File: src/rtl/fdu_pkg.sv
// Shared field positions, instruction-type codes, FSM states and the decoded
// instruction payload for the fetch/decode front end.
package fdu_pkg;

  localparam int unsigned INSTR_W = 32;
  localparam int unsigned IMM_W   = 21;

  localparam logic [1:0] TYPE_ILL = 2'b00;
  localparam logic [1:0] TYPE_A   = 2'b01;
  localparam logic [1:0] TYPE_B   = 2'b10;
  localparam logic [1:0] TYPE_C   = 2'b11;

  localparam logic [2:0] HALT_FUNC = 3'b000;
  localparam logic [2:0] HALT_OPC  = 3'b111;

  localparam int unsigned FUNC_MSB   = 31;
  localparam int unsigned FUNC_LSB   = 29;
  localparam int unsigned TYPE_MSB   = 28;
  localparam int unsigned TYPE_LSB   = 27;
  localparam int unsigned OPC_MSB    = 26;
  localparam int unsigned OPC_LSB    = 24;
  localparam int unsigned RD_MSB     = 23;
  localparam int unsigned RD_LSB     = 20;
  localparam int unsigned R1_MSB     = 19;
  localparam int unsigned R1_LSB     = 16;
  localparam int unsigned HAS_IMM_BIT = 15;
  localparam int unsigned R2_MSB     = 14;
  localparam int unsigned R2_LSB     = 11;

  typedef enum logic {
    ST_RUN    = 1'b0,
    ST_HALTED = 1'b1
  } state_e;

  typedef struct packed {
    logic [2:0]       func;
    logic [1:0]       typ;
    logic [2:0]       opcode;
    logic [3:0]       rd;
    logic [3:0]       r1;
    logic [3:0]       r2;
    logic             has_imm;
    logic [IMM_W-1:0] imm;
    logic             illegal;
  } dec_t;

endpackage

File: src/rtl/fetch_decode_unit_imm_extract.sv
// Type-dependent immediate extraction and extension; type 00 yields a zero
// immediate and flags the word as illegal.
module imm_extract
  import fdu_pkg::*;
#(
  parameter bit IMM_SEXT = 1'b1
) (
  input  logic [IMM_W-1:0] instr_i,
  input  logic [1:0]       type_i,
  output logic [IMM_W-1:0] imm_c_o,
  output logic             illegal_c_o
);

  always_comb begin
    imm_c_o     = '0;
    illegal_c_o = 1'b0;
    case (type_i)
      TYPE_A: imm_c_o = IMM_SEXT ? {{6{instr_i[14]}}, instr_i[14:0]}
                                 : {6'b0, instr_i[14:0]};
      TYPE_B: imm_c_o = IMM_SEXT ? {{10{instr_i[10]}}, instr_i[10:0]}
                                 : {10'b0, instr_i[10:0]};
      TYPE_C: imm_c_o = instr_i;
      default: illegal_c_o = 1'b1;
    endcase
  end

endmodule

File: src/rtl/fetch_decode_unit.sv
// Fetch/decode front end: owns the PC, latches one decoded instruction per
// accepted fetch, and handles branch redirects, stalls and halt/resume.
module fetch_decode_unit
  import fdu_pkg::*;
#(
  parameter int unsigned     PC_W     = 32,
  parameter logic [PC_W-1:0] RESET_PC = '0,
  parameter bit              IMM_SEXT = 1'b1
) (
  input  logic               clk_i,
  input  logic               rst_i,
  input  logic               en_i,
  input  logic               instr_valid_i,
  input  logic [INSTR_W-1:0] instr_i,
  input  logic               branch_taken_i,
  input  logic [IMM_W-1:0]   branch_offset_i,
  input  logic               resume_i,
  output logic [PC_W-1:0]    pc_o,
  output logic               dec_valid_o,
  output logic [PC_W-1:0]    dec_pc_o,
  output logic [2:0]         dec_func_o,
  output logic [1:0]         dec_type_o,
  output logic [2:0]         dec_opcode_o,
  output logic [3:0]         dec_rd_o,
  output logic [3:0]         dec_r1_o,
  output logic [3:0]         dec_r2_o,
  output logic [0:0]         dec_has_imm_o,
  output logic [IMM_W-1:0]   dec_imm_o,
  output logic               dec_illegal_o,
  output logic               halted_o
);

  state_e          state_q, state_d;
  logic [PC_W-1:0] pc_q, pc_d;
  logic [PC_W-1:0] dec_pc_q, dec_pc_d;
  logic            dec_valid_q, dec_valid_d;
  dec_t            dec_q, dec_d;

  logic [IMM_W-1:0] imm_c;
  logic             illegal_c;
  logic             is_halt_c;
  logic [31:0]      offset_sext_c;
  logic [PC_W-1:0]  branch_target_c;

  imm_extract #(.IMM_SEXT(IMM_SEXT)) u_imm_extract (
    .instr_i     (instr_i[IMM_W-1:0]),
    .type_i      (instr_i[TYPE_MSB:TYPE_LSB]),
    .imm_c_o     (imm_c),
    .illegal_c_o (illegal_c)
  );

  assign is_halt_c       = (instr_i[FUNC_MSB:FUNC_LSB] == HALT_FUNC) &&
                           (instr_i[OPC_MSB:OPC_LSB] == HALT_OPC);
  // Offset is widened to 32 bits first, then truncated to the PC width.
  assign offset_sext_c   = {{(32 - IMM_W){branch_offset_i[IMM_W-1]}}, branch_offset_i};
  assign branch_target_c = dec_pc_q + PC_W'(offset_sext_c);

  // Next-state: branch beats accept/halt in RUN; HALTED only listens to resume.
  always_comb begin
    state_d     = state_q;
    pc_d        = pc_q;
    dec_pc_d    = dec_pc_q;
    dec_d       = dec_q;
    dec_valid_d = 1'b0;
    if (en_i) begin
      case (state_q)
        ST_RUN: begin
          if (branch_taken_i) begin
            pc_d = branch_target_c;
          end else if (instr_valid_i) begin
            dec_valid_d   = 1'b1;
            dec_pc_d      = pc_q;
            dec_d.func    = instr_i[FUNC_MSB:FUNC_LSB];
            dec_d.typ     = instr_i[TYPE_MSB:TYPE_LSB];
            dec_d.opcode  = instr_i[OPC_MSB:OPC_LSB];
            dec_d.rd      = instr_i[RD_MSB:RD_LSB];
            dec_d.r1      = instr_i[R1_MSB:R1_LSB];
            dec_d.r2      = instr_i[R2_MSB:R2_LSB];
            dec_d.has_imm = instr_i[HAS_IMM_BIT];
            dec_d.imm     = imm_c;
            dec_d.illegal = illegal_c;
            if (is_halt_c) state_d = ST_HALTED;
            else           pc_d    = pc_q + PC_W'(1);
          end
        end
        ST_HALTED: begin
          if (resume_i) begin
            state_d = ST_RUN;
            pc_d    = pc_q + PC_W'(1);
          end
        end
        default: state_d = ST_RUN;
      endcase
    end
  end

  always_ff @(posedge clk_i) begin
    if (rst_i) begin
      state_q     <= ST_RUN;
      pc_q        <= RESET_PC;
      dec_pc_q    <= '0;
      dec_valid_q <= 1'b0;
      dec_q       <= '0;
    end else begin
      state_q     <= state_d;
      pc_q        <= pc_d;
      dec_pc_q    <= dec_pc_d;
      dec_valid_q <= dec_valid_d;
      dec_q       <= dec_d;
    end
  end

  assign pc_o          = pc_q;
  assign dec_valid_o   = dec_valid_q;
  assign dec_pc_o      = dec_pc_q;
  assign dec_func_o    = dec_q.func;
  assign dec_type_o    = dec_q.typ;
  assign dec_opcode_o  = dec_q.opcode;
  assign dec_rd_o      = dec_q.rd;
  assign dec_r1_o      = dec_q.r1;
  assign dec_r2_o      = dec_q.r2;
  assign dec_has_imm_o = dec_q.has_imm;
  assign dec_imm_o     = dec_q.imm;
  assign dec_illegal_o = dec_q.illegal;
  assign halted_o      = (state_q == ST_HALTED);

endmodule

File: config.mk
export PLATFORM = asap7
export DESIGN_NAME = fetch_decode_unit
export DESIGN_NICKNAME = d
export VERILOG_FILES = /design/src/rtl/fdu_pkg.sv /design/src/rtl/fetch_decode_unit_imm_extract.sv /design/src/rtl/fetch_decode_unit.sv
export SDC_FILE = /design/constraint.sdc
export NUM_CORES = 1
export LEC_CHECK = 0
export BUFFER_PORTS_ARGS = -buffer_cell BUFx2_ASAP7_75t_R
export CAP_MARGIN = 10
export CORE_AREA = 1 1 15.2 15.4
export CORNER = BC
export CTS_CLUSTER_SIZE = 20
export DETAILED_ROUTE_END_ITERATION = 8
export DIE_AREA = 0 0 16.2 16.4
export GPL_TIMING_DRIVEN = 1
export PLACE_DENSITY = 0.77
export SYNTH_ARGS = -nofsm -noshare
export SYNTH_HDL_FRONTEND = slang
export SYNTH_SLANG_ARGS = --single-unit
File: constraint.sdc
# times in ps, capacitances in fF
create_clock -name clk_i -period 470 [get_ports clk_i]
set_input_delay 0 -clock clk_i [delete_from_list [all_inputs] [get_ports clk_i]]
set_output_delay 0 -clock clk_i [all_outputs]
set_load 2 [all_outputs]
Yosys cells after proc, flatten, opt, wreduce, memory -nomap -nowiden
Index checks and enable logic that the tools add are counted.
Widths: inputs -> output; s select.
{"block": "totals", "word_cells": 44, "register_bits": 109, "out_inout_bits": 109, "input_bits": 59}
{"block": "classes", "n_eq_ne": 7, "bitwise_logic": 3, "n_addsub": 2, "mux": 13, "n_reduce_logical": 6}
{"op": "$mux 32", "n": 4}
{"op": "$pmux 32 s2", "n": 1}
{"op": "$pmux 21 s3", "n": 1}
{"op": "$add 32x1->32 const B", "n": 1}
{"op": "$add 32x32->32", "n": 1}
{"op": "$reduce_and 4->1", "n": 2}
{"op": "$mux 1", "n": 6}
{"op": "$ne 3x3->1 const B", "n": 2}
{"op": "$eq 2x2->1 const B", "n": 2}
{"op": "$reduce_or 4->1", "n": 1}
{"op": "$eq 3x3->1 const B", "n": 1}
{"op": "$logic_not 3->1", "n": 1}
{"op": "$not 1->1", "n": 3}
{"op": "$reduce_or 3->1", "n": 1}
{"op": "$eq 2x1->1 const B", "n": 1}
{"op": "$ne 2x2->1 const B", "n": 1}
{"op": "$pmux 1 s2", "n": 1}
{"op": "$logic_and 1x1->1", "n": 1}

Depth between registers and ports, before layout
{"block": "depth", "word_depth": 6, "mapped_depth": 13, "ltp_nobuf": 13}

Cells and area by module
Synthesis repeated with hierarchy kept, for this count alone.
{"block": "hier_totals", "hier_cells": 910, "hier_area_um2": 108.956}
{"module": "fetch_decode_unit", "seq_area_each_um2": 31.784, "n_inst": 1, "cells_each": 868, "area_per_inst_um2": 105.020}
{"module": "imm_extract", "seq_area_each_um2": 0.000, "n_inst": 1, "cells_each": 42, "area_per_inst_um2": 3.937}

Worst setup path before layout
Ideal clock, no wire load.
{"block": "synth_timing", "path_kind": "register to register", "startpoint": "reg pc_q[3] (netlist: pc_o[3])", "endpoint": "reg pc_q[30] (netlist: pc_o[30])", "stages_incl_launch_ff": 11, "setup_slack_ps": 104.0, "synth_period_minus_slack_ps": 366.0, "n_path_buf": 0, "setup_ps": 13.2, "arrival_ps": 352.7, "cell_sequence": "DFFHQNx1 -> OR5x1 -> OR4x2 -> OR5x1 -> OR5x1 -> OR4x2 -> OR3x2 -> XNOR2x2 -> AOI211x1 -> OA211x2 -> AOI211x1"}
{"block": "synth_via", "elab_chain_len": 5, "elab_cells_between_ends": 6}
{"item": "from (decl)", "line": "fetch_decode_unit.sv:34", "text": "logic [PC_W-1:0] pc_q, pc_d;"}
{"item": "from (signal assigned)", "line": "fetch_decode_unit.sv:106", "text": "pc_q <= pc_d;"}
{"item": "$add 32x1->32 (*)", "line": "fetch_decode_unit.sv:83, fetch_decode_unit.sv:89"}
{"item": "$mux 32", "line": "fetch_decode_unit.sv:82", "text": "if (is_halt_c) state_d = ST_HALTED;"}
{"item": "$mux 32", "line": "fetch_decode_unit.sv:70", "text": "end else if (instr_valid_i) begin"}
{"item": "$mux 32", "line": "fetch_decode_unit.sv:68", "text": "if (branch_taken_i) begin"}
{"item": "$pmux 32 s2 (*)", "line": "fetch_decode_unit.sv:66", "text": "case (state_q)"}
Mark *: on every way between the ends. The rest lies on a longest branch, timed or not. The select of a mux whose other input is x is not followed.
A chain may end at the register's enable or synchronous reset.

Worst setup path in the final report
{"block": "layout_timing", "startpoint": "reg pc_q[0] (netlist: pc_o[0])", "endpoint": "reg pc_q[30] (netlist: pc_o[30])"}
The elaborated chain is that of the path after synthesis.

==> qor.yml <==
drv_slew: 0
rr_worst_depth: 10
tightest_slew_ps: 162
ys_seq_area_share_pct: 29.4
criticalPathCategory: "reg2reg"
grt_pass1_wl_um: 4190
final_antenna_net_count: 0
worstSetupEndpointType: "flip-flop"
yosys_register_bits: 109
nets: 1206
portBuffers: 167
clk_latency_ps: 52
leakagePower_nw: 88.8
io_pins: 168
tns_ps: 0
setup_ws_ps: 72.3
clkSlewWorstSetupHoldPaths_ps: 32
relSlewSlack_pct: 49.5
pre_cts_slack_ps: 82.8
r2r-start: "pc_o[0]$_SDFFE_PP0P_"
placeableCoreArea_um2: 202
slowest_delay_ps: 58
path_cells: "OR5x1, OR4x2, OR5x1, OR5x1, OR4x2, OR3x2, XNOR2x2, AOI211x1, OA211x2, AOI211x1"
syn_nets: 967
rsz0062_at_grt: "no"
hp-start: "instr_i[24]"
netlist.area_leader.share_pct: 29.4
drt_iter0_drc: 252
grt_pass1_vias: 8566
wl_per_cell_um: 2.13
power.density_nw_per_um2: 7040
cts_buffer_depth: 2
finalSetupViolCount: 0
antenna_cells: 0
drive_gt1_share_pct: 50.8
synth.avg_cell_area_um2: 0.119
fin_crit_ps: 398
ys_warn_count: 1
synth.area.top_cells: "DFFHQNx1, OA211x2, XNOR2x2"
die_w_um: 16.2
dr_total_vias: 9278
rrSetupSlack_ps: 72
critical-path-slowest-cell: "DFFHQNx1"
start_util_pct: 53.3
grt_max_degree: 52
peakVddDrop_v: 0.00284
fin_skew_ps: 4.61
fmax_mhz: 2510
clock-sinks: 109
htree_num_levels: 3
startpoint_type: "flip-flop"
crit_required_ps: 510
outcome: "finished, final reports clean"
cts_resized: 0
period_share_pct: 84.6
syn2layout_area_growth_pct: 21.0
drc: 0
wirelength_um: 2680
rows: 53
whs_path_depth: 6
reg2reg_to: "pc_o[30]$_SDFFE_PP0P_"
fillCellCount: 1124
synth.distinct_cells: 38
grtUsageTotal_pct: 12.1
hold_violations: 0
dpl.hpwl_um: 1900
critPathMostFrequentCell: "OR5x1"
hold_class: "in2reg"
crit_path_max_fanout: 8
grt_overflow: 0
cp_data_arrival_time_ps: 438
gp_congestion: 0.582
cts_root_buf: "BUFx4"
drv_cap: 0
dr.pass1.iters: 4
whs_endpoint: "dec_opcode_o[0]$_SDFFE_PP0P_"
die-area_um2: 266
syn_inst: 907
synth_top_cell_by_area: "DFFHQNx1"
cts_buffers: 9
synth_area_um2: 108
chipHeight_um: 16.4
cts_tree: "done"
vias_per_cell: 7.38
## registers in the layout, summed over array words and instances (netlist names)
register	flops
dec_func_o	3
dec_illegal_o	1
halted_o	1
dec_r1_o	4
dec_valid_o	1
dec_pc_o	32
dec_rd_o	4
dec_has_imm_o	1
dec_imm_o	21
dec_r2_o	4
pc_o	32
dec_opcode_o	3
dec_type_o	2
## metrics by stage
stage	hold WS, ps	util [%]	area, um^2	std cells	power (W)
finish	1.74	64.5	131	1257	0.000919
global route	0.703	64.5	131	1257	0.000941
CTS	0.389	64.5	131	1257	0.000917
detailed placement	14.6	59.0	120	1128	0.000672
global placement	14.3	59.0	120	1128	0.000671
floorplan	2.62	-	108	907	0.000618
## worst max path at each step
stage                            end  slack [ps]  cells after the start            startpoint
6_report       pc_o[30]$_SDFFE_PP0P_          72                     10  pc_o[0]$_SDFFE_PP0P_
5_1_grt        pc_o[30]$_SDFFE_PP0P_          64                     10  pc_o[0]$_SDFFE_PP0P_
4_1_cts        pc_o[30]$_SDFFE_PP0P_          75                     10  pc_o[0]$_SDFFE_PP0P_
3_5_place_dp   pc_o[30]$_SDFFE_PP0P_          83                     10  pc_o[0]$_SDFFE_PP0P_
3_3_place_gp   pc_o[30]$_SDFFE_PP0P_          87                     10  pc_o[0]$_SDFFE_PP0P_
2_1_floorplan  pc_o[30]$_SDFFE_PP0P_         104                     10  pc_o[3]$_SDFFE_PP0P_
## final cells by class
| type | instances | area, um^2 | share of cell area [%] |
|---|---|---|---|
| Clock inverter | 6 | 1.46 | 1.12 |
| Tap cell | 106 | 3.09 | 2.37 |
| Clock buffer | 10 | 1.36 | 1.04 |
| Inverter | 147 | 6.43 | 4.92 |
| Multi-Input combinational cell | 592 | 65.4 | 50.1 |
| Sequential cell | 109 | 31.8 | 24.3 |
| Timing Repair Buffer | 287 | 21.1 | 16.1 |
## logic make-up (layout without fill, tap and decap cells)
kind of cell,count (synthesis),in the layout,synth area share [%]
fa+ha+maj,8,8,1.04
simple gates,264,264,22.8
compound gates,255,255,27.0
buf+inv,206,450,10.0
xor+xnor,65,65,9.67
flops,109,109,29.4
## layer usage
| layer | vias up | track usage (%) | routed length [um] |
|---|---|---|---|
| M1 | 3590 | - | - |
| M2 | 4985 | 25.8 | 943 |
| M3 | 582 | 25.4 | 1330 |
| M4 | 121 | 4.25 | 298 |
| M5 | 0 | 3.57 | 111 |
| M6 | 0 | 0 | 0 |
| M7 | - | 0 | 0 |
## cell usage after synthesis, drive strengths merged
| cell | n |
|---|---|
| FA | 1 |
| NOR2 | 25 |
| AO211 | 1 |
| AND3 | 24 |
| AO22 | 11 |
| AO32 | 22 |
| AO21 | 49 |
| OAI22 | 2 |
| AOI22 | 2 |
| INV | 147 |
| OR2 | 38 |
| OR3 | 29 |
| OA211 | 87 |
| OA222 | 1 |
| AND2 | 37 |
| OR5 | 12 |
| MAJ | 7 |
| AOI21 | 15 |
| AO221 | 10 |
| XNOR2 | 51 |
| OAI21 | 12 |
| OR4 | 14 |
| AND4 | 14 |
| NOR3 | 2 |
| NAND2 | 65 |
| NAND3 | 2 |
| AND5 | 2 |
| AOI211 | 10 |
| DFFHQN | 109 |
| XOR2 | 14 |
| OA21 | 33 |
| BUF | 59 |
## critical path: cells and delay by family, from the launching register on
kind,cells,cell delay [ps]
xor gates and xnor gates,1,22
DFF,1,58
and+or+nand+nor,6,251
AOI/OAI and AO/OA,3,51
## where the power goes
| part | internal (W) | switching (W) |
|---|---|---|
| clock | 0.0000907 | 0.000148 |
| combinational | 0.000149 | 0.000132 |
| sequential | 0.000375 | 0.0000229 |
| total | 0.000616 | 0.000303 |
## placed cells by master (no fill, tap or decap), types with 10 or more instances in the layout
| cell type | instances |
|---|---|
| BUFx2 | 280 |
| INVx1 | 147 |
| DFFHQNx1 | 109 |
| OA211x2 | 87 |
| NAND2x1 | 65 |
| XNOR2x2 | 50 |
| AO21x1 | 49 |
| AND2x2 | 37 |
| OR2x2 | 37 |
| OA21x2 | 33 |
| NOR2x1 | 25 |
| AND3x1 | 24 |
| AO32x1 | 22 |
| OR3x1 | 20 |
| AOI21x1 | 15 |
| XOR2x2 | 14 |
| AND4x1 | 13 |
| OR5x1 | 12 |
| OAI21x1 | 12 |
| AO22x1 | 11 |
| OR4x1 | 10 |
| AOI211x1 | 10 |
| AO221x1 | 10 |
## repair_timing
| item | 4_1_cts | 5_1_grt |
|---|---|---|
| setup buffers | 0 | 0 |
| hold buffers | 113 | 0 |
| endpoints found under the hold margin | 55 | 0 |
No activity file was read; power rests on OpenSTA's default activity.
